[config.mk]
export PLATFORM = ihp-sg13g2
export DESIGN_NAME = mul_issue_ctrl
export DESIGN_NICKNAME = d
export VERILOG_FILES = /design/src/rtl/mul_issue_ctrl.sv
export SDC_FILE = /design/constraint.sdc
export NUM_CORES = 1
export LEC_CHECK = 0
export ABC_AREA = 1
export BUFFER_PORTS_ARGS = -buffer_cell sg13g2_buf_4
export CORE_UTILIZATION = 50
export CTS_CLUSTER_DIAMETER = 100
export CTS_CLUSTER_SIZE = 5
export DETAILED_ROUTE_END_ITERATION = 7
export HOLD_SLACK_MARGIN = 0.05
export PLACE_DENSITY = 0.73
export SETUP_SLACK_MARGIN = 0.4
export SLEW_MARGIN = 20
export SYNTH_ARGS = -nofsm -noshare
export SYNTH_HDL_FRONTEND = slang
export SYNTH_SLANG_ARGS = --single-unit
[constraint.sdc]
create_clock -name clk -period 2.7 [get_ports clk]
set_input_delay 0.135 -clock clk [delete_from_list [all_inputs] [get_ports clk]]
set_output_delay 0.135 -clock clk [all_outputs]
set_load 0.005 [all_outputs]
[src/rtl/mul_issue_ctrl.sv]
// Sequences RV32M multiplies onto the shared unsigned shift-add core,
// with sign correction, flush draining and a one-entry product cache.
module mul_issue_ctrl #(
    parameter bit CACHE_EN    = 1'b1,
    parameter bit ZERO_BYPASS = 1'b1
) (
    input  logic        clk,
    input  logic        rst,
    input  logic        req_valid,
    output logic        req_ready,
    input  logic [1:0]  req_op,
    input  logic [31:0] req_rs1,
    input  logic [31:0] req_rs2,
    input  logic        flush,
    output logic        resp_valid,
    input  logic        resp_ready,
    output logic [31:0] resp_data,
    output logic        mul_start,
    output logic [31:0] mul_a,
    output logic [31:0] mul_b,
    input  logic        mul_ready,
    input  logic        mul_done,
    input  logic [63:0] mul_product
);

    typedef enum logic [2:0] {
        S_IDLE,
        S_START,
        S_BUSY,
        S_FIX,
        S_RESP,
        S_DRAIN
    } state_e;

    localparam logic [1:0] OP_MUL    = 2'b00;
    localparam logic [1:0] OP_MULH   = 2'b01;
    localparam logic [1:0] OP_MULHSU = 2'b10;

    state_e      state_q, state_d;
    logic [1:0]  op_q, op_d;
    logic [31:0] rs1_q, rs1_d;
    logic [31:0] rs2_q, rs2_d;
    logic        as_q, as_d;
    logic        bs_q, bs_d;
    logic        neg_q, neg_d;
    logic [31:0] mag_a_q, mag_a_d;
    logic [31:0] mag_b_q, mag_b_d;
    logic [63:0] prod_q, prod_d;
    logic [31:0] data_q, data_d;
    logic        cv_q, cv_d;
    logic [31:0] crs1_q, crs1_d;
    logic [31:0] crs2_q, crs2_d;
    logic        cas_q, cas_d;
    logic        cbs_q, cbs_d;
    logic [63:0] cp_q, cp_d;

    logic        accept;
    logic        a_sgn, b_sgn;
    logic        a_neg, b_neg;
    logic        hit, zero;
    logic        handoff;
    logic [63:0] p_fix;

    assign req_ready  = (state_q == S_IDLE) && !flush && !rst;
    assign resp_valid = (state_q == S_RESP) && !rst;
    assign mul_start  = (state_q == S_START) && !rst;
    assign resp_data  = data_q;
    assign mul_a      = mag_a_q;
    assign mul_b      = mag_b_q;

    assign accept  = req_valid && req_ready;
    assign a_sgn   = (req_op == OP_MULH) || (req_op == OP_MULHSU);
    assign b_sgn   = (req_op == OP_MULH);
    assign a_neg   = a_sgn && req_rs1[31];
    assign b_neg   = b_sgn && req_rs2[31];
    assign handoff = mul_ready && !mul_done;
    assign p_fix   = neg_q ? (64'd0 - prod_q) : prod_q;

    // Low half of a product does not depend on operand signedness.
    assign hit = CACHE_EN && cv_q
              && (crs1_q == req_rs1) && (crs2_q == req_rs2)
              && ((req_op == OP_MUL)
                  || ((a_sgn == cas_q) && (b_sgn == cbs_q)));
    assign zero = ZERO_BYPASS
               && ((req_rs1 == 32'd0) || (req_rs2 == 32'd0));

    always_comb begin
        state_d = state_q;
        op_d    = op_q;
        rs1_d   = rs1_q;
        rs2_d   = rs2_q;
        as_d    = as_q;
        bs_d    = bs_q;
        neg_d   = neg_q;
        mag_a_d = mag_a_q;
        mag_b_d = mag_b_q;
        prod_d  = prod_q;
        data_d  = data_q;
        cv_d    = cv_q;
        crs1_d  = crs1_q;
        crs2_d  = crs2_q;
        cas_d   = cas_q;
        cbs_d   = cbs_q;
        cp_d    = cp_q;
        unique case (state_q)
            S_IDLE: begin
                if (accept) begin
                    op_d    = req_op;
                    rs1_d   = req_rs1;
                    rs2_d   = req_rs2;
                    as_d    = a_sgn;
                    bs_d    = b_sgn;
                    neg_d   = a_neg ^ b_neg;
                    mag_a_d = a_neg ? (32'd0 - req_rs1) : req_rs1;
                    mag_b_d = b_neg ? (32'd0 - req_rs2) : req_rs2;
                    if (hit) begin
                        data_d  = (req_op == OP_MUL) ? cp_q[31:0]
                                                     : cp_q[63:32];
                        state_d = S_RESP;
                    end else if (zero) begin
                        data_d  = 32'd0;
                        state_d = S_RESP;
                    end else begin
                        state_d = S_START;
                    end
                end
            end
            S_START: begin
                if (flush) begin
                    state_d = handoff ? S_DRAIN : S_IDLE;
                end else if (handoff) begin
                    state_d = S_BUSY;
                end
            end
            S_BUSY: begin
                if (flush) begin
                    state_d = mul_done ? S_IDLE : S_DRAIN;
                end else if (mul_done) begin
                    prod_d  = mul_product;
                    state_d = S_FIX;
                end
            end
            S_FIX: begin
                data_d = (op_q == OP_MUL) ? p_fix[31:0] : p_fix[63:32];
                if (CACHE_EN) begin
                    cv_d   = 1'b1;
                    crs1_d = rs1_q;
                    crs2_d = rs2_q;
                    cas_d  = as_q;
                    cbs_d  = bs_q;
                    cp_d   = p_fix;
                end
                state_d = flush ? S_IDLE : S_RESP;
            end
            S_RESP: begin
                if (flush || resp_ready) begin
                    state_d = S_IDLE;
                end
            end
            S_DRAIN: begin
                if (mul_done) begin
                    state_d = S_IDLE;
                end
            end
            default: state_d = S_IDLE;
        endcase
    end

    always_ff @(posedge clk) begin
        if (rst) begin
            state_q <= S_IDLE;
            op_q    <= 2'b00;
            rs1_q   <= 32'd0;
            rs2_q   <= 32'd0;
            as_q    <= 1'b0;
            bs_q    <= 1'b0;
            neg_q   <= 1'b0;
            mag_a_q <= 32'd0;
            mag_b_q <= 32'd0;
            prod_q  <= 64'd0;
            data_q  <= 32'd0;
            cv_q    <= 1'b0;
            crs1_q  <= 32'd0;
            crs2_q  <= 32'd0;
            cas_q   <= 1'b0;
            cbs_q   <= 1'b0;
            cp_q    <= 64'd0;
        end else begin
            state_q <= state_d;
            op_q    <= op_d;
            rs1_q   <= rs1_d;
            rs2_q   <= rs2_d;
            as_q    <= as_d;
            bs_q    <= bs_d;
            neg_q   <= neg_d;
            mag_a_q <= mag_a_d;
            mag_b_q <= mag_b_d;
            prod_q  <= prod_d;
            data_q  <= data_d;
            cv_q    <= cv_d;
            crs1_q  <= crs1_d;
            crs2_q  <= crs2_d;
            cas_q   <= cas_d;
            cbs_q   <= cbs_d;
            cp_q    <= cp_d;
        end
    end

endmodule

[ihp-sg13g2_excerpts/config.mk]
# Some lines of ihp-sg13g2/config.mk
# The design's config.mk overrides what is set with ?=.
export DONT_USE_CELLS += \
sg13g2_lgcp_1 \
sg13g2_sighold \
sg13g2_slgcp_1 \
sg13g2_dfrbp_2
export IO_PLACER_V ?= Metal2
export IO_PLACER_H ?= Metal3
export MIN_ROUTING_LAYER    ?= Metal2
export MAX_ROUTING_LAYER    ?= Metal5
[ihp-sg13g2_excerpts/tech.lef]
# Some lines of ihp-sg13g2/lef/sg13g2_tech.lef
LAYER Metal1
  TYPE ROUTING ;
  DIRECTION HORIZONTAL ;
  PITCH 0.42 ;
  WIDTH 0.16 ;
END Metal1
LAYER Metal2
  TYPE ROUTING ;
  DIRECTION VERTICAL ;
  PITCH 0.48 ;
  WIDTH 0.20 ;
END Metal2
LAYER Metal3
  TYPE ROUTING ;
  DIRECTION HORIZONTAL ;
  PITCH 0.42 ;
  WIDTH 0.20 ;
END Metal3
LAYER Metal4
  TYPE ROUTING ;
  DIRECTION VERTICAL ;
  PITCH 0.48 ;
  WIDTH 0.20 ;
END Metal4
LAYER Metal5
  TYPE ROUTING ;
  DIRECTION HORIZONTAL ;
  PITCH 0.42 ;
  WIDTH 0.20 ;
END Metal5
# Some lines of ihp-sg13g2/lef/sg13g2_stdcell.lef
SITE CoreSite
  CLASS CORE ;
  SIZE 0.48 BY 3.78 ;
END CoreSite
[ihp-sg13g2_excerpts/setRC.tcl]
# Some lines of ihp-sg13g2/setRC.tcl
# Resistance in kohm and capacitance in pF, per um of wire. Final timing uses extracted values instead.
set_layer_rc -layer Metal2 -resistance 2.53519E-03 -capacitance 1.69121E-04
set_layer_rc -layer Metal3 -resistance 1.54329E-03 -capacitance 1.82832E-04
set_layer_rc -layer Metal4 -resistance 6.31424E-04 -capacitance 1.66454E-04
set_layer_rc -layer Metal5 -resistance 6.84051E-04 -capacitance 8.57431E-05
set_wire_rc -signal -resistance 2.07259E-03 -capacitance 1.73072E-04
set_wire_rc -clock -resistance 2.48603E-03 -capacitance 1.44812E-04
[ihp-sg13g2_excerpts/cells.lib]
/* Parts of the Liberty data used for synthesis and timing (excerpt, values as in the source).
   Cells: for some kinds of gate, the type with the most total area after synthesis of run 1. Some
   cells of the worst setup path after layout of run 1 are included. Delay tables are given for some
   arcs of that path, cut to the rows and columns near its slews and loads. Where several tables fit
   an arc's edges, the slowest sets its delay; tables that set no delay on this path are left out.
   Everything else is left out. */
/* ihp-sg13g2/lib/sg13g2_stdcell_typ_1p20V_25C.lib */
library (sg13g2_stdcell_typ_1p20V_25C) {
  delay_model : table_lookup;
  capacitive_load_unit (1,pf);
  leakage_power_unit : "1pW";
  time_unit : "1ns";
  voltage_unit : "1V";
  nom_temperature : 25;
  nom_voltage : 1.2;
  operating_conditions (sg13g2_stdcell_typ_1p20V_25C) {
    process : 1;
    temperature : 25;
    voltage : 1.2;
  }
  lu_table_template (TIMING_DELAY_7x7ds1) {
    variable_1 : input_net_transition;
    variable_2 : total_output_net_capacitance;
  }
  cell (sg13g2_a21oi_1) {
    area : 9.072;
    cell_leakage_power : 114.477;
    pin (Y) {
      direction : "output";
      function : "!((A1*A2)+B1)";
      max_capacitance : 0.3;
    }
    pin (A1) {
      direction : "input";
      capacitance : 0.00301392;
    }
    pin (A2) {
      direction : "input";
      capacitance : 0.00304949;
    }
    pin (B1) {
      direction : "input";
      capacitance : 0.00287829;
    }
  }
  cell (sg13g2_a22oi_1) {
    area : 10.8486;
    pin (Y) {
      direction : "output";
      function : "!((A1*A2)+(B1*B2))";
      max_capacitance : 0.3;
      timing () {
        related_pin : "B1";
        timing_sense : negative_unate;
        timing_type : combinational;
        when : "(A1 * !A2)";
        cell_rise (TIMING_DELAY_7x7ds1) {
          index_1 ("0.0186, 0.0966");
          index_2 ("0.001, 0.0234");
          values ( \
            "0.0570122, 0.189285", \
            "0.0875936, 0.225227" \
          );
        }
      }
    }
    pin (A1) {
      direction : "input";
      capacitance : 0.00310361;
    }
    pin (A2) {
      direction : "input";
      capacitance : 0.00309569;
    }
    pin (B1) {
      direction : "input";
      capacitance : 0.00303787;
    }
    pin (B2) {
      direction : "input";
      capacitance : 0.00301539;
    }
  }
  cell (sg13g2_buf_8) {
    area : 23.5872;
    pin (X) {
      direction : "output";
      function : "A";
      max_capacitance : 2.4;
      timing () {
        related_pin : "A";
        timing_sense : positive_unate;
        timing_type : combinational;
        cell_rise (TIMING_DELAY_7x7ds1) {
          index_1 ("0.0186, 0.0966");
          index_2 ("0.001, 0.1872, 0.312");
          values ( \
            "0.0558704, 0.128711, 0.172578", \
            "0.0936785, 0.167695, 0.211413" \
          );
        }
      }
    }
    pin (A) {
      direction : "input";
      capacitance : 0.00856578;
    }
  }
  cell (sg13g2_dfrbpq_1) {
    area : 48.9888;
    cell_leakage_power : 510.516;
    pin (Q) {
      direction : "output";
      function : "IQ";
      max_capacitance : 0.3;
    }
    pin (CLK) {
      direction : "input";
      capacitance : 0.00276968;
    }
    pin (D) {
      direction : "input";
      capacitance : 0.00141962;
    }
    pin (RESET_B) {
      direction : "input";
      capacitance : 0.00508666;
    }
    ff (IQ,IQN) {
      clear : "RESET_B'";
      clocked_on : "CLK";
      next_state : "D";
    }
  }
  cell (sg13g2_inv_1) {
    area : 5.4432;
    cell_leakage_power : 63.0032;
    pin (Y) {
      direction : "output";
      function : "!(A)";
      max_capacitance : 0.3;
      timing () {
        related_pin : "A";
        timing_sense : negative_unate;
        timing_type : combinational;
        cell_rise (TIMING_DELAY_7x7ds1) {
          index_1 ("0.0186, 0.0966");
          index_2 ("0.001, 0.0234");
          values ( \
            "0.0205647, 0.0848969", \
            "0.0398334, 0.127379" \
          );
        }
      }
    }
    pin (A) {
      direction : "input";
      capacitance : 0.00286745;
    }
  }
  cell (sg13g2_nor2b_1) {
    area : 9.072;
    pin (Y) {
      direction : "output";
      function : "!(A+!B_N)";
      max_capacitance : 0.3;
      timing () {
        related_pin : "B_N";
        timing_sense : positive_unate;
        timing_type : combinational;
        cell_fall (TIMING_DELAY_7x7ds1) {
          index_1 ("0.0186, 0.0966");
          index_2 ("0.001, 0.0234");
          values ( \
            "0.0589287, 0.112919", \
            "0.0923238, 0.147495" \
          );
        }
      }
    }
    pin (A) {
      direction : "input";
      capacitance : 0.00292348;
    }
    pin (B_N) {
      direction : "input";
      capacitance : 0.00226593;
    }
  }
  cell (sg13g2_o21ai_1) {
    area : 9.072;
    cell_leakage_power : 126.64;
    pin (Y) {
      direction : "output";
      function : "!((A1+A2)*B1)";
      max_capacitance : 0.3;
    }
    pin (A1) {
      direction : "input";
      capacitance : 0.00337155;
    }
    pin (A2) {
      direction : "input";
      capacitance : 0.0033406;
    }
    pin (B1) {
      direction : "input";
      capacitance : 0.00320963;
    }
  }
  cell (sg13g2_xnor2_1) {
    area : 14.5152;
    pin (Y) {
      direction : "output";
      function : "!(A^B)";
      max_capacitance : 0.3;
      timing () {
        related_pin : "A";
        timing_sense : non_unate;
        timing_type : combinational;
        cell_rise (TIMING_DELAY_7x7ds1) {
          index_1 ("0.0186, 0.0966");
          index_2 ("0.001, 0.0234");
          values ( \
            "0.0543961, 0.186415", \
            "0.0819378, 0.218583" \
          );
        }
      }
    }
    pin (A) {
      direction : "input";
      capacitance : 0.00562179;
    }
    pin (B) {
      direction : "input";
      capacitance : 0.00508831;
    }
  }
}
Yosys cells after proc, flatten, opt, wreduce, memory -nomap -nowiden
Cells that the tools add are included.
{"block": "totals", "reg_bits": 363, "in_bits": 137, "out_inout_bits": 99}
{"block": "classes", "add_sub_neg": 3, "n_eq_ne": 17, "mux": 22, "bitwise_logic": 2, "n_reduce_logical": 29}
{"operator": "32-bit 2-to-1 mux", "count": 7}
{"operator": "32-bit == test", "count": 2}
{"operator": "32-bit logical NOT", "count": 2}
{"operator": "64-bit 2-to-1 mux", "count": 1}
{"operator": "32-bit case mux with 2 select lines", "count": 1}
{"operator": "1-bit by 32-bit subtractor with 32-bit output (first input constant)", "count": 2}
{"operator": "1-bit by 64-bit subtractor with 64-bit output (first input constant)", "count": 1}
{"operator": "3-bit 2-to-1 mux", "count": 12}
{"operator": "3-bit case mux with 6 select lines", "count": 1}
{"operator": "1-bit logical AND", "count": 12}
{"operator": "3-bit inequality test (second input constant)", "count": 3}
{"operator": "3-bit by 2-bit == test with 1-bit output (second input constant)", "count": 2}
{"operator": "3-bit == test (second input constant)", "count": 2}
{"operator": "3-bit AND reduction", "count": 2}
{"operator": "5-bit AND reduction", "count": 1}
{"operator": "2-bit logical NOT", "count": 2}
{"operator": "1-bit logical OR", "count": 4}
{"operator": "2-bit inequality test (second input constant)", "count": 2}
{"operator": "3-bit by 1-bit == test with 1-bit output (second input constant)", "count": 1}
{"operator": "1-bit logical NOT", "count": 3}
{"operator": "3-bit logical NOT", "count": 1}
{"operator": "1-bit == test", "count": 2}
{"operator": "2-bit by 1-bit == test with 1-bit output (second input constant)", "count": 1}
{"operator": "2-bit == test (second input constant)", "count": 1}
{"operator": "5 further kinds", "count": 5}

Logic depth before layout (Yosys ltp)
Gate-level depths: netlist of run 1.
{"block": "logic_depth", "word_depth": 9, "ltp_mapped": 25, "ltp_nobuf": 21}

Worst setup path after synthesis of run 1
No wires, ideal clock.
{"block": "synth_path", "path_kind": "input to register", "startpoint": "input req_rs1[3]", "endpoint": "register data_q[10], in the netlist resp_data[10]", "t_arrival_ps": 2298, "slack_ps": 285, "path_stages": 22, "n_path_buf": 5, "cell_sequence": "buf_2 inv_1 nand4_1 nor3_2 nand4_1 nor3_2 nand4_1 nor3_2 nand4_1 nor3_2 nand4_1 buf_4 nor3_2 nand3_1 nand3_1 nand3_1 buf_4 nand2_2 buf_8 buf_16 nand2_2 nor2b_1"}
{"block": "synth_between", "elab_chain_cells": 7}
{"item": "start: declaration", "line": "12", "source": "input logic [31:0] req_rs1,"}
{"item": "32-bit == test", "line": "81", "source": "&& (crs1_q == req_rs1) && (crs2_q == req_rs2)"}
{"item": "1-bit logical AND (2 in series)", "line": "81"}
{"item": "1-bit logical AND", "line": "82", "source": "&& ((req_op == OP_MUL)"}
{"item": "32-bit 2-to-1 mux", "line": "116", "source": "if (hit) begin"}
{"item": "32-bit 2-to-1 mux", "line": "107", "source": "if (accept) begin"}
{"item": "32-bit case mux with 2 select lines", "line": "105", "source": "unique case (state_q)"}
{"item": "end signal: assignment", "line": "199", "source": "data_q <= data_d;"}
{"item": "end: declaration", "line": "49", "source": "logic [31:0] data_q, data_d;"}
Several ways; a longest one is shown, not always the timed one. The select of a mux whose other input is x is not followed.
A chain may end at the register's enable or synchronous reset.

Final worst setup path of run 1
{"block": "layout_path", "startpoint": "register prod_q[4]", "endpoint": "register data_q[8], in the netlist resp_data[8]"}
{"block": "layout_between", "elab_chain_cells": 4}
{"item": "start: declaration", "line": "48", "source": "logic [63:0] prod_q, prod_d;"}
{"item": "start signal: assignment", "line": "198", "source": "prod_q <= prod_d;"}
{"item": "1-bit by 64-bit subtractor with 64-bit output", "line": "77", "source": "assign p_fix = neg_q ? (64'd0 - prod_q) : prod_q;"}
{"item": "64-bit 2-to-1 mux", "line": "77"}
{"item": "32-bit 2-to-1 mux", "line": "144", "source": "data_d = (op_q == OP_MUL) ? p_fix[31:0] : p_fix[63:32];"}
{"item": "32-bit case mux with 2 select lines", "line": "105"}
Every way passes these cells.

Use of the excerpt's cells after synthesis of run 1
{"lib_cell": "dfrbpq_1", "count": 361, "area_um2": 17685.0}
{"lib_cell": "a21oi_1", "count": 391, "area_um2": 3547.2}
{"lib_cell": "o21ai_1", "count": 327, "area_um2": 2966.5}
{"lib_cell": "inv_1", "count": 305, "area_um2": 1660.2}
{"lib_cell": "xnor2_1", "count": 87, "area_um2": 1262.8}
{"lib_cell": "a22oi_1", "count": 50, "area_um2": 542.4}
{"lib_cell": "nor2b_1", "count": 38, "area_um2": 344.7}
{"lib_cell": "buf_8", "count": 1, "area_um2": 23.6}
{"lib_cell": "other types (25)", "count": 973, "area_um2": 8507.7}
{"lib_cell": "all cells", "count": 2533, "area_um2": 36540.1}

Slew, load and delay along the final worst setup path of run 1
Extracted parasitics: loads include the wires, and delays are computed at the effective capacitance, not at the whole load.
{"block": "layout_launch", "path_kind": "register to register", "launch_clk_at_ns": 0.4043}
{"lib_cell": "dfrbpq_1", "arc": "CLK->Q", "edge_in_out": "rise->fall", "input_wire_delay_ns": 0.0000, "in_slew_ns": 0.0222, "output_load_pF": 0.0091, "cell_delay_ns": 0.1758, "t_out_ns": 0.5800}
{"lib_cell": "inv_1", "arc": "A->Y", "edge_in_out": "fall->rise", "input_wire_delay_ns": 0.0001, "in_slew_ns": 0.0366, "output_load_pF": 0.0138, "cell_delay_ns": 0.0648, "t_out_ns": 0.6449}
{"lib_cell": "nand4_1", "arc": "D->Y", "edge_in_out": "rise->fall", "input_wire_delay_ns": 0.0001, "in_slew_ns": 0.0651, "output_load_pF": 0.0105, "cell_delay_ns": 0.1745, "t_out_ns": 0.8196}
{"lib_cell": "nor3_2", "arc": "B->Y", "edge_in_out": "fall->rise", "input_wire_delay_ns": 0.0001, "in_slew_ns": 0.1481, "output_load_pF": 0.0074, "cell_delay_ns": 0.1294, "t_out_ns": 0.9490}
{"lib_cell": "buf_1", "arc": "A->X", "edge_in_out": "rise->rise", "input_wire_delay_ns": 0.0001, "in_slew_ns": 0.0936, "output_load_pF": 0.0058, "cell_delay_ns": 0.0960, "t_out_ns": 1.0451}
{"lib_cell": "buf_1", "arc": "A->X", "edge_in_out": "rise->rise", "input_wire_delay_ns": 0.0001, "in_slew_ns": 0.0354, "output_load_pF": 0.0048, "cell_delay_ns": 0.0680, "t_out_ns": 1.1132}
{"lib_cell": "buf_1", "arc": "A->X", "edge_in_out": "rise->rise", "input_wire_delay_ns": 0.0000, "in_slew_ns": 0.0295, "output_load_pF": 0.0068, "cell_delay_ns": 0.0715, "t_out_ns": 1.1847}
{"lib_cell": "buf_1", "arc": "A->X", "edge_in_out": "rise->rise", "input_wire_delay_ns": 0.0001, "in_slew_ns": 0.0371, "output_load_pF": 0.0047, "cell_delay_ns": 0.0684, "t_out_ns": 1.2532}
{"lib_cell": "buf_1", "arc": "A->X", "edge_in_out": "rise->rise", "input_wire_delay_ns": 0.0000, "in_slew_ns": 0.0292, "output_load_pF": 0.0035, "cell_delay_ns": 0.0616, "t_out_ns": 1.3148}
{"lib_cell": "buf_1", "arc": "A->X", "edge_in_out": "rise->rise", "input_wire_delay_ns": 0.0000, "in_slew_ns": 0.0245, "output_load_pF": 0.0042, "cell_delay_ns": 0.0617, "t_out_ns": 1.3765}
{"lib_cell": "buf_1", "arc": "A->X", "edge_in_out": "rise->rise", "input_wire_delay_ns": 0.0000, "in_slew_ns": 0.0270, "output_load_pF": 0.0051, "cell_delay_ns": 0.0653, "t_out_ns": 1.4419}
{"lib_cell": "buf_1", "arc": "A->X", "edge_in_out": "rise->rise", "input_wire_delay_ns": 0.0000, "in_slew_ns": 0.0303, "output_load_pF": 0.0063, "cell_delay_ns": 0.0703, "t_out_ns": 1.5122}
{"lib_cell": "[8 not listed]"}
{"lib_cell": "buf_2", "arc": "A->X", "edge_in_out": "rise->rise", "input_wire_delay_ns": 0.0001, "in_slew_ns": 0.0328, "output_load_pF": 0.0120, "cell_delay_ns": 0.0797, "t_out_ns": 2.1942}
{"lib_cell": "buf_8", "arc": "A->X", "edge_in_out": "rise->rise", "input_wire_delay_ns": 0.0002, "in_slew_ns": 0.0355, "output_load_pF": 0.0203, "cell_delay_ns": 0.0715, "t_out_ns": 2.2659}
{"lib_cell": "nor2_2", "arc": "B->Y", "edge_in_out": "rise->fall", "input_wire_delay_ns": 0.0004, "in_slew_ns": 0.0240, "output_load_pF": 0.0117, "cell_delay_ns": 0.0350, "t_out_ns": 2.3013}
{"lib_cell": "a21oi_2", "arc": "B1->Y", "edge_in_out": "fall->rise", "input_wire_delay_ns": 0.0001, "in_slew_ns": 0.0534, "output_load_pF": 0.0111, "cell_delay_ns": 0.0828, "t_out_ns": 2.3842}
{"lib_cell": "buf_1", "arc": "A->X", "edge_in_out": "rise->rise", "input_wire_delay_ns": 0.0001, "in_slew_ns": 0.0782, "output_load_pF": 0.0068, "cell_delay_ns": 0.0923, "t_out_ns": 2.4766}
{"lib_cell": "buf_1", "arc": "A->X", "edge_in_out": "rise->rise", "input_wire_delay_ns": 0.0001, "in_slew_ns": 0.0384, "output_load_pF": 0.0068, "cell_delay_ns": 0.0751, "t_out_ns": 2.5518}
{"lib_cell": "buf_1", "arc": "A->X", "edge_in_out": "rise->rise", "input_wire_delay_ns": 0.0001, "in_slew_ns": 0.0371, "output_load_pF": 0.0091, "cell_delay_ns": 0.0812, "t_out_ns": 2.6330}
{"lib_cell": "xnor2_1", "arc": "A->Y", "edge_in_out": "rise->rise", "input_wire_delay_ns": 0.0001, "in_slew_ns": 0.0458, "output_load_pF": 0.0175, "cell_delay_ns": 0.1621, "t_out_ns": 2.7953}
{"lib_cell": "a21oi_2", "arc": "A1->Y", "edge_in_out": "rise->fall", "input_wire_delay_ns": 0.0003, "in_slew_ns": 0.1706, "output_load_pF": 0.0040, "cell_delay_ns": 0.0884, "t_out_ns": 2.8840}
{"lib_cell": "a22oi_1", "arc": "B1->Y", "edge_in_out": "fall->rise", "input_wire_delay_ns": 0.0000, "in_slew_ns": 0.0573, "output_load_pF": 0.0103, "cell_delay_ns": 0.1282, "t_out_ns": 3.0122}
{"lib_cell": "nand2_2", "arc": "A->Y", "edge_in_out": "rise->fall", "input_wire_delay_ns": 0.0002, "in_slew_ns": 0.1240, "output_load_pF": 0.0030, "cell_delay_ns": 0.0586, "t_out_ns": 3.0709}
{"lib_cell": "nor2b_1", "arc": "B_N->Y", "edge_in_out": "fall->fall", "input_wire_delay_ns": 0.0000, "in_slew_ns": 0.0404, "output_load_pF": 0.0022, "cell_delay_ns": 0.0713, "t_out_ns": 3.1422}
{"block": "layout_path_end", "t_arrival_ns": 3.1422, "required_ns": 2.9879, "slack_ns": -0.1544}

==> key figures, run 1 <==
Run status
  – Status: finished with violations
  – Failing checks: fanout limit, setup timing

Global routing
  – Grt Metal2 use: between 20 and 30%
  – Metal3 usage: 21.6%
  – Global-route wire length before repair: between 100000 and 150000 µm
  – Metal4 Usage GRT: less than 1%
  – Grt ovf: 0
  – Vias in the first global route: approximately 20000
  – Pin count of the biggest net entering global routing: 17
  – GRT Total Usage: 12.5%
  – GR peak layer: Metal2
  – Initial antenna violation count: 0

Timing
  – Worst slew margin: 82.7%
  – Final Max Tran Viols: 0
  – Layout Skew: 8.56 ps
  – Max-fanout violation count: 1
  – Post-layout minimum cycle time: 2850 ps
  – Least-Margin Pin Slew: roughly 430 ps
  – Fmax: 350 MHz
  – Final Setup Violations: 25
  – RSZ-0062 raised after global routing: true
  – Final worst-path cycle share: 106%
  – TNS Setup: -1400 ps
  – Slack of the critical path: -154 ps
  – Hold Vio Cnt, Final: 0

Setup path
  – Worst-path maximum fanout: 3
  – CP dominant cell by count: buf_1
  – Crit path kind: reg2reg
  – Worst r2r src: prod_q[4]
  – Worst path slowest cell: dfrbpq_1
  – Req. time, crit path: 2990 ps
  – Reg2reg setup slack: -150 ps
  – CP max stage delay: approximately 180 ps
  – Nature of the critical path startpoint: flip-flop
  – Crit path DAT: between 3000 and 4000 ps
  – R2r endpoint: resp_data[8]
  – Reg2reg path depth: 31
  – Critical path capture point type: flip-flop
  – Crit path to: resp_data[8]
  – CP Launch Point: prod_q[4]

Final layout
  – Final Instance Area: a little over 50000 µm²
  – Area Growth Syn to Fin: 39.0%
  – Fin util: 70.2%
  – Share of cells above drive strength 1: 15.1%
  – Nets: between 3000 and 4000
  – ANT cells: 0

Clocking
  – Clk Latency, worst-skew pair: between 400 and 500 ps
  – CTS buffer count: 90
  – Max Buffers Root-to-Sink: 3
  – CTS tree: done
  – CTS Sinks: 361
  – Clock Tree Root: buf_8
  – H-tree Lvls: 4
  – Worst-path clk slew: around 20 ps

Floorplan
  – Die W: 305 µm
  – TAP cells: 0
  – Core area: about 72000 µm²
  – Die Ht: 305 µm
  – IO Pins: around 240
  – Std-Cell Rows: just over 70
  – Initial cell density of the core: between 50 and 60%
  – Die ar.: 93200 µm²

Power and ir drop
  – Leak: 1760 nW
  – Pwr dens: roughly 380 nW/µm²
  – Max rail drop VDD: 14.8 mV
  – Design Power: 19.1 mW

Placed design
  – Worst slack at placement: -75.5 ps
  – Gpl congestion: around 0.53
  – IO buf count: 235
  – Area after DPL: approximately 43000 µm²
  – DP HPWL: between 60000 and 70000 µm

Routing
  – TritonRoute pass-1 iters: 5
  – Post-DRT Antenna Nets: 0
  – Post-route DRC: 0
  – DR vias/cell: approximately 5.7
  – Final WL: 91400 µm
  – Vias: ~20000
  – DRT iter0 DRCs: between 1000 and 1500
  – Average wire per standard cell: around 26 µm

Yosys
  – Flops & latches, synth: ~360
  – Unique masters post-synth: 33
  – Post-Syn Area: between 30000 and 40000 µm²
  – Avg Cell Area, Syn: ~14 µm²
  – Synth warn: 1
  – Synthesized instance count: around 2500
  – Sequential-to-total area share from yosys stat: 48.4%

Job
  – MaxCap Viol Count: 0

Worst hold path
  – HP Class: in2reg
-- power breakdown --
| group | internal (mW) | switching [mW] |
|---|---|---|
| clock network | 5.20 | 2.03 |
| registers | 8.16 | 0.291 |
| logic | 1.55 | 1.90 |
-- cells in the mapped netlist --
cell      number  area [µm²]
or2_1          3        27.2
or3_1          1        12.7
inv_1        305        1660
nor4_1        19         207
o21ai_1      327        2970
and3_1         2        25.4
nor3_2        13         212
tiehi          1        7.26
inv_2          1        7.26
and2_1         8        72.6
buf_16         3         136
buf_1        221        1600
nor3_1        43         390
xor2_1        39         566
a221oi_1      15         218
buf_2          7        63.5
nand2b_1      45         408
nor2b_1       38         345
xnor2_1       87        1260
a21o_1         3        38.1
nor2_2         7        76.2
nand4_1       38         414
a21oi_1      391        3550
buf_4         10         145
buf_8          1        23.6
nand2_1      220        1600
or4_1          1        14.5
nand3b_1       9         114
nand2_2       34         370
nand3_1       62         562
a22oi_1       50         542
dfrbpq_1     361       17700
nor2_1       168        1220
-- worst min-delay path by stage --
stage / start / cells past startpoint / endpoint / slack [ps]
2_1_floorplan: mul_product[63] / 2 / prod_q[63] / 230
3_3_place_gp: rs2_q[16] / 2 / crs2_q[16] / 280
3_5_place_dp: rs1_q[29] / 2 / rs1_q[29] / 280
4_1_cts: req_rs1[4] / 5 / mul_a[4] / 60
5_1_grt: req_rs1[5] / 5 / mul_a[6] / 80
6_report: req_rs2[3] / 4 / mul_b[3] / 110
-- per-stage QoR --
stage / hold slack [ps] / instances
2_1_floorplan: 235 / 2893
3_3_place_gp: 277 / 3164
3_5_place_dp: 280 / 3164
4_1_cts: 56.4 / 3475
5_1_grt: 80.2 / 3533
6_report: 106 / 3533
-- cell families after synthesis --
family	count (synthesis)	synth area share, %
and+or+nand+nor	711	16.6
xor gates and xnor gates	126	5.01
other	1	0.0199
buffers and inverters	548	9.96
DFF	361	48.4
AOI/OAI and AO/OA	786	20.0
-- cells in the final DEF, fill, tap and decap left out, types with 19 or more instances in the layout --
cell type	instances
buf_16	97
buf_2	40
buf_1	366
nor2_1	160
nand2b_1	44
o21ai_1	327
inv_1	297
buf_4	238
nor3_1	41
nand3_1	62
a21oi_1	353
nor4_1	19
dlygate4sd3_1	133
nand4_1	38
tiehi	361
nand2_1	188
dfrbpq_1	359
nor2b_1	33
nand2_2	66
xnor2_1	87
xor2_1	39
a21oi_2	38
a22oi_1	50
-- layer usage --
metal / wire, µm / vias up
Metal1: - / 10254
Metal2: 43000 / 9214
Metal3: 43900 / 756
Metal4: 4390 / 7
Metal5: 36 / -
-- sequential cells by signal, indices dropped and copies added, names as in the netlist --
name / count
rs1_q: 32
neg_q: 1
cp_q: 64
cv_q: 1
state_q: 3
bs_q: 1
crs1_q: 32
mul_b: 31
mul_a: 31
op_q: 2
resp_data: 32
rs2_q: 32
crs2_q: 32
prod_q: 64
as_q: 1
cbs_q: 1
cas_q: 1
-- critical path: cells and delay by family (launching register included) --
kind	cells	cell delay, ps
AO/OA/AOI/OAI	3	300
XOR/XNOR	1	160
buffers and inverters	22	1620
flip-flops	1	180
AND/OR/NAND/NOR	5	470
-- what timing repair did --
item,CTS,global route
endpoints found under the hold margin,179,0
pin swaps,48,94
setup buffers,78,58
resized for setup,30,100
hold buffers,134,0
endpoints found under the setup margin,45,81
-- area by class of cell --
| cell class | count | area (µm²) |
|---|---|---|
| multi-input cells | 1623 | 15600 |
| repair buffers | 783 | 8810 |
| tie cells | 361 | 2620 |
| clock buffers | 98 | 4400 |
| clock inverters | 1 | 5.44 |
| inverters | 306 | 1680 |
| fillers | 3270 | 21600 |
| flip-flops and latches | 361 | 17700 |
Power figures use the tool's default switching activity.
==> inputs of run 2 (changes only) <==
--- a/config.mk
+++ b/config.mk
@@ -5,7 +5,6 @@
 export SDC_FILE = /design/constraint.sdc
 export NUM_CORES = 1
 export LEC_CHECK = 0
-export ABC_AREA = 1
 export BUFFER_PORTS_ARGS = -buffer_cell sg13g2_buf_4
 export CORE_UTILIZATION = 50
 export CTS_CLUSTER_DIAMETER = 100
==> run 2 against run 1 <==
Largest cell class unchanged; maximum frequency rose by 31%; count of clock-buffer cells in the layout did not move; cell area fell by 3.0%; setup slack improved by 680 ps; hold slack got worse by 4.3 ps; wire length rose by 2.6%; the run ends with fanout limit unresolved; sequential cell count did not move; highest routed layer unchanged; via count fell by 3.5%; sequential power fell by 9.8%; global-route usage rose by 0.31 points.
==> key figures, run 2 <==
Timing
  – Layout Skew: 10.3 ps (+1.70 ps)
  – Final Max Tran Viols: 0 (unchanged)
  – Hold WS: 101 ps (-4.27 ps)
  – Hold Vio Cnt, Final: 0 (unchanged)
  – RSZ-0062 raised after global routing: false
  – Final Setup Violations: 0 (-100%)
  – Fmax: 460 MHz (+31%)
  – Worst slew margin: 73.4% (-9.3 points)
  – Slack of the critical path: 526 ps (+680 ps)
  – Post-layout minimum cycle time: 2170 ps (-680 ps)
  – Max-fanout violation count: 1 (unchanged)
  – TNS Setup: 0 ps (+1400 ps)
  – Final worst-path cycle share: 80.5% (-25 points)
  – Least-Margin Pin Slew: 667 ps (+234 ps)

Run status
  – Failing checks: fanout limit
  – Status: finished with violations

Setup path
  – Req. time, crit path: 2960 ps (-30 ps)
  – CP max stage delay: 270 ps (+90 ps)
  – Critical path capture point type: flip-flop
  – Nature of the critical path startpoint: flip-flop
  – Crit path cell chain: nor4_2 -> and4_1 -> buf_1 -> and4_1 -> buf_1 -> nand2_2 -> o21ai_1 -> xnor2_1 -> a221oi_1 -> a221oi_1
  – Largest delay share family, worst path: simple AND/OR/NAND/NOR gates
  – Crit path DAT: 2440 ps (-700 ps)
  – Worst path slowest cell: and4_1
  – Crit path kind: reg2reg
  – Worst-path maximum fanout: 8 (+5)
  – CP Buf/Inv Count: 2 (-91%)

Yosys
  – Post-Syn Area: 37400 µm² (+2.3%)
  – Synth top area cells: dfrbpq_1 47%, nand2_1 9.4%, a21oi_1 6.7%
  – Unique masters post-synth: 34 (+3.0%)
  – Sequential-to-total area share from yosys stat: 47.3% (-1.1 points)
  – Avg Cell Area, Syn: 14.9 µm² (+3.5%)
  – Commonest cells post-synth: 486 x nand2_1, 361 x dfrbpq_1, 280 x nor2_1
  – Most used DFF post-synth: dfrbpq_1
  – Synth top area share: 47.3% (-1.1 points)
  – Most common cell in the netlist: nand2_1
  – Synthesized instance count: 2502 (-1.2%)
  – Flops & latches, synth: 361 (unchanged)
  – Leading area contributor after synthesis: dfrbpq_1
  – Synth warn: 1 (unchanged)

Power and ir drop
  – Part of the power in combinational logic: 8.9% (-9.1 points)
  – Flop pwr share: 46.7% (+2.5 points)
  – P_int: 13.4 mW (-10%)
  – Clk network pwr share: 44.5% (+6.7 points)
  – Leak: 1880 nW (+7.1%)
  – Sw Pwr: 2.97 mW (-30%)
  – Max rail drop VDD: 6.53 mV (-56%)
  – Design Power: 16.3 mW (-15%)
  – Pwr dens: 332 nW/µm² (-12%)
  – Sw frac: 18.2% (-3.9 points)

Global routing
  – Global-route wire length before repair: 143000 µm (+3.2%)
  – Vias in the first global route: 19709 (-2.8%)
  – Grt ovf: 0 (unchanged)
  – Pin count of the biggest net entering global routing: 17 (unchanged)
  – Initial antenna violation count: 0 (unchanged)
  – GRT Total Usage: 12.8% (+0.31 points)

Final layout
  – Final Instance Area: 49300 µm² (-3.0%)
  – Nets: 3401 (-7.2%)
  – Post-route insts no fill: 3271 (-7.4%)
  – Largest regs: cp_q x64, prod_q x64
  – Area Growth Syn to Fin: 31.8%
  – Fill cell count: 3409 (+4.3%)
  – Fin util: 67.2% (-3.0 points)
  – Share of cells above drive strength 1: 11.1% (-4.0 points)
  – Commonest non-fill, non-tap cell in the layout: nand2_1
  – ANT cells: 0 (unchanged)
  – Commonest cells after routing, fill and taps aside: 486 x nand2_1, 361 x dfrbpq_1, 361 x tiehi

Clocking
  – Clk Latency, worst-skew pair: 410 ps (about the same)
  – Clock Tree Root: buf_8
  – CTS tree: done
  – CTS Sinks: 361 (unchanged)
  – Worst-path clk slew: 20 ps (about the same)
  – H-tree Lvls: 4 (unchanged)
  – CTS buffer count: 90 (unchanged)
  – Max Buffers Root-to-Sink: 3 (unchanged)

Floorplan
  – TAP cells: 0 (unchanged)
  – Die W: 308 µm (+1.0%)
  – Core area: 73300 µm² (+1.2%)
  – Std-Cell Rows: 71 (unchanged)
  – IO Pins: 236 (unchanged)
  – Die Ht: 308 µm (+1.0%)
  – Initial cell density of the core: 51.0% (+0.51 points)
  – Die ar.: 95100 µm² (+2.0%)

Routing
  – Post-DRT Antenna Nets: 0 (unchanged)
  – Final WL: 93800 µm (+2.6%)
  – Post-route DRC: 0 (unchanged)
  – TritonRoute pass-1 iters: 5 (unchanged)
  – Average wire per standard cell: 28.7 µm (+11%)
  – Vias: 19525 (-3.5%)
  – DRT iter0 DRCs: 1502 (+10%)
  – DR vias/cell: 5.97 (+4.2%)

Placed design
  – Gpl congestion: 0.540 (+1.3%)
  – Inst Count DP: 3021 (-4.5%)
  – Area after DPL: 42500 µm² (-0.53%)
  – Worst slack at placement: 293 ps (+368 ps)
  – IO buf count: 235 (unchanged)
  – DP HPWL: 72000 µm (+5.4%)

Job
  – MaxCap Viol Count: 0 (unchanged)

Worst hold path
  – HP Class: in2reg
-- run 2: cell types whose count changed after synthesis, moves of 51 or more --
cell     before  now
a21oi_1     391  276
buf_2         7   58
nor2_1      168  280
o21ai_1     327  117
nand2_1     220  486
nor3_1       43  110
inv_1       305   40
-- run 2: logic make-up (layout without fill, tap and decap cells) --
family | Yosys count | in the layout | synth area share (%)
AO/OA/AOI/OAI | 465 | 465 | 12.2
AND/OR/NAND/NOR | 1132 | 1132 | 24.8
multiplexers | 34 | 34 | 1.65
XOR/XNOR | 165 | 165 | 6.41
buffers and inverters | 344 | 753 | 7.55
flip-flops | 361 | 361 | 47.3
other | 1 | 361 | 0.0194
-- run 2: final cells by class --
type	count	area, µm²	share of cell area (%)
clock buffer	98	4400	8.94
clock inverter	1	5.44	0.0110
inverter	40	218	0.442
multi-input combinational	1796	16900	34.2
sequential	361	17700	35.9
tie	361	2620	5.32
timing repair buffer	614	7460	15.2
-- run 2: worst min-delay path, cell delays in order --
cell     delay (ps)
buf_4            80
o21ai_1          80
a22oi_1          80
a21oi_1          80
-- run 2: power by group through the flow --
stage / sequential [mW] / combinational, mW / clock [mW]
detailed placement: 7.68 / 1.24 / 0
CTS: 7.63 / 1.37 / 7.28
global route: 7.64 / 1.58 / 7.51
global placement: 7.67 / 1.21 / 0
floorplan: 7.64 / 0.789 / 0
finish: 7.63 / 1.45 / 7.26
-- run 2: worst paths after layout --
| kind | startpoint | end | slack (ps) | cells past startpoint |
|---|---|---|---|---|
| worst max-delay path | prod_q[0] | resp_data[8] | 530 | 10 |
| worst min-delay path | mul_done | state_q[2] | 100 | 4 |
| worst min register to register | rs1_q[28] | crs1_q[28] | 290 | 2 |
| worst max register to register | prod_q[0] | resp_data[8] | 530 | 10 |
-- run 2: layer usage --
metal	track usage (%)	up-vias	wire length, µm
Metal5	0.0580	-	288
Metal3	20.3	726	40900
Metal2	30.8	9025	47500
Metal1	-	9749	-
Metal4	0.926	25	5110
-- run 2: repair_timing --
| item | 4_1_cts | 5_1_grt |
|---|---|---|
| gates cloned | 0 | 0 |
| pin swaps | 1 | 4 |
| endpoints found under the setup margin | 15 | 26 |
| endpoints found under the hold margin | 186 | 0 |
| setup buffers | 2 | 14 |
| resized for setup | 0 | 4 |
| hold buffers | 135 | 0 |
==> inputs of run 3 (changes only) <==
--- a/config.mk
+++ b/config.mk
@@ -11,7 +11,7 @@
 export CTS_CLUSTER_SIZE = 5
 export DETAILED_ROUTE_END_ITERATION = 7
 export HOLD_SLACK_MARGIN = 0.05
-export PLACE_DENSITY = 0.73
+export PLACE_DENSITY = 0.76
 export SETUP_SLACK_MARGIN = 0.4
 export SLEW_MARGIN = 20
 export SYNTH_ARGS = -nofsm -noshare
==> constraint.sdc (replaced) <==
create_clock -name clk -period 1.9 [get_ports clk]
set_input_delay 0.095 -clock clk [delete_from_list [all_inputs] [get_ports clk]]
set_output_delay 0.095 -clock clk [all_outputs]
set_load 0.005 [all_outputs]
==> run 3 against run 2 <==
The flow still finishes with violations (fanout limit); sequential share of layout area down 1.4 points; clock skew down 1.1 ps; combinational power up 55%; sequential cell count unchanged; sequential power up 42%; core utilization up 2.8 points.
==> key figures, run 3 (synthesis gave the netlist of run 2 again) <==
Floorplan
  – TAP cells: 0 (unchanged)
  – Die W: 308 µm (unchanged)
  – Die Ht: 308 µm (unchanged)
  – Std-Cell Rows: 71 (unchanged)
  – Core area: 73300 µm² (unchanged)
  – Die ar.: 95100 µm² (unchanged)
  – IO Pins: 236 (unchanged)
  – Initial cell density of the core: 51.0% (unchanged)

Power and ir drop
  – Sw Pwr: 4.31 mW (+45%)
  – Leak: 1800 nW (-4.2%)
  – Max rail drop VDD: 16.5 mV (+150%)
  – P_int: 19.1 mW (+43%)
  – Pwr dens: 457 nW/µm² (+38%)
  – Clk network pwr share: 44.1% (-0.4 points)
  – Sw frac: 18.4% (+0.22 points)
  – Flop pwr share: 46.3% (-0.4 points)
  – Part of the power in combinational logic: 9.6% (+0.7 points)

Setup path
  – Crit path kind: reg2reg
  – Reg2reg setup slack: 10 ps (-510 ps)
  – Critical path capture point type: flip-flop
  – Crit path cell chain: nor4_2 -> and4_2 -> and4_2 -> buf_2 -> nand4_1 -> buf_2 -> o21ai_1 -> xor2_1 -> buf_1 -> o21ai_1 -> and2_1
  – Crit path DAT: 2180 ps (-260 ps)
  – Worst path slowest cell: and4_2
  – Req. time, crit path: 2190 ps (-770 ps)
  – Worst-path maximum fanout: 4 (-4)
  – CP max stage delay: 260 ps (about the same)
  – Nature of the critical path startpoint: flip-flop

Timing
  – Hold Vio Cnt, Final: 0 (unchanged)
  – Hold WS: 84.8 ps (-16.6 ps)
  – Least-Margin Pin Slew: 450 ps (-217 ps)
  – Worst slew margin: 82.0% (+8.7 points)
  – Fmax: 530 MHz (+15%)
  – Post-layout minimum cycle time: 1890 ps (-286 ps)
  – RSZ-0062 raised after global routing: true
  – TNS Setup: 0 ps (unchanged)
  – Final Setup Violations: 0 (unchanged)
  – Final Max Tran Viols: 0 (unchanged)
  – Max-fanout violation count: 1 (unchanged)
  – Layout Skew: 9.17 ps (-1.09 ps)
  – Final worst-path cycle share: 99.4% (+19 points)

Final layout
  – Commonest non-fill, non-tap cell in the layout: nand2_1
  – ANT cells: 0 (unchanged)
  – Commonest cells after routing, fill and taps aside: 476 x nand2_1, 361 x tiehi, 357 x dfrbpq_1
  – Nets: 3550 (+4.4%)
  – Share of cells above drive strength 1: 15.6% (+4.5 points)
  – Largest regs: cp_q x64, prod_q x64
  – Final Instance Area: 51300 µm² (+4.1%)
  – Fill cell count: 3219 (-5.6%)
  – Area Growth Syn to Fin: 37.3%

Clocking
  – Worst-path clk slew: 20 ps (about the same)
  – CTS tree: done
  – H-tree Lvls: 4 (unchanged)
  – Max Buffers Root-to-Sink: 3 (unchanged)
  – CTS Sinks: 361 (unchanged)
  – Clock Tree Root: buf_8
  – CTS buffer count: 90 (unchanged)
  – Clk Latency, worst-skew pair: 410 ps (about the same)

Routing
  – DRT iter0 DRCs: 1715 (+14%)
  – Metal2 WL: 49700 µm (+4.6%)
  – Final WL: 101000 µm (+7.2%)
  – Top layer in use: Metal5
  – DR vias/cell: 6.14 (+2.8%)
  – Post-DRT Antenna Nets: 0 (unchanged)
  – Post-route DRC: 0 (unchanged)
  – Metal3 WL post-DR: 42700 µm (+4.4%)
  – TritonRoute pass-1 iters: 5 (unchanged)
  – Average wire per standard cell: 29.4 µm (+2.6%)
  – Vias: 20988 (+7.5%)
  – Metal4 wire len: 8060 µm (+58%)

Placed design
  – Gpl congestion: 0.562 (+3.9%)
  – IO buf count: 235 (unchanged)
  – DP HPWL: 73600 µm (+2.1%)
  – Area after DPL: 43400 µm² (+2.2%)

Job
  – MaxCap Viol Count: 0 (unchanged)

Global routing
  – Global-route wire length before repair: 149000 µm (+4.8%)
  – Pin count of the biggest net entering global routing: 17 (unchanged)
  – Vias in the first global route: 20488 (+4.0%)
  – Initial antenna violation count: 1 (+1)
  – GRT Total Usage: 13.4% (+0.63 points)
  – Grt ovf: 0 (unchanged)

Run status
  – Status: finished with violations
  – Failing checks: fanout limit

Worst hold path
  – HP Class: in2reg
-- run 3: cell types whose count changed in the layout (fill, tap and decap cells not counted), sizes merged --
cell | previous run | this run
buf | 577 | 721
dlygate4sd3 | 135 | 140
-- run 3: layer usage --
metal   GRT usage, %  vias up
Metal1             -    10049
Metal2          33.1     9838
Metal3          20.7     1079
Metal4          1.15       22
Metal5             0        -
-- run 3: final timing paths --
check / startpoint / end / cells past startpoint
setup / recovery: prod_q[1] / cp_q[59] / 11
hold / removal: req_valid / rs1_q[5] / 5
setup reg to reg: prod_q[1] / cp_q[59] / 11
hold reg to reg: rs1_q[14] / crs1_q[14] / 2
-- run 3: layout make-up --
type,count,area (µm²),area share (%)
multi-input cells,1796,17200,33.6
clock inverters,1,5.44,0.0106
clock buffers,98,4400,8.58
inverters,40,223,0.435
flip-flops and latches,361,17700,34.5
tie cells,361,2620,5.11
repair buffers,763,9110,17.8
-- run 3: stage by stage --
stage	setup WS, ps	cells	utilization [%]	total power, mW
after floorplan	164	2862	-	12.0
after global placement	55.0	3119	59.2	12.7
after detailed placement	-13.9	3119	59.2	12.7
after CTS	111	3390	69.1	23.3
after global routing	-78.7	3420	70.0	23.9
final	11.7	3420	70.0	23.4
-- run 3: repair_timing --
item,CTS,global route
setup buffers,32,30
hold endpoints to repair,191,0
gates resized for setup,63,96
setup endpoints to repair,245,249
hold buffers,140,0
pin swaps,65,56
-- run 3: worst max-delay path, delay by kind of cell, from the launching register on --
kind | cells | cell delay, ps
and+or+nand+nor | 5 | 890
buffers and inverters | 3 | 360
DFF | 1 | 180
xor gates and xnor gates | 1 | 180
AOI/OAI and AO/OA | 2 | 170
-- run 3: power groups by stage --
stage | logic (mW) | registers [mW] | clock network [mW]
after floorplan | 1.13 | 10.9 | 0
after global routing | 2.43 | 10.9 | 10.7
after detailed placement | 1.83 | 10.9 | 0
final | 2.25 | 10.8 | 10.3
after global placement | 1.78 | 10.9 | 0
after CTS | 2.11 | 10.8 | 10.3
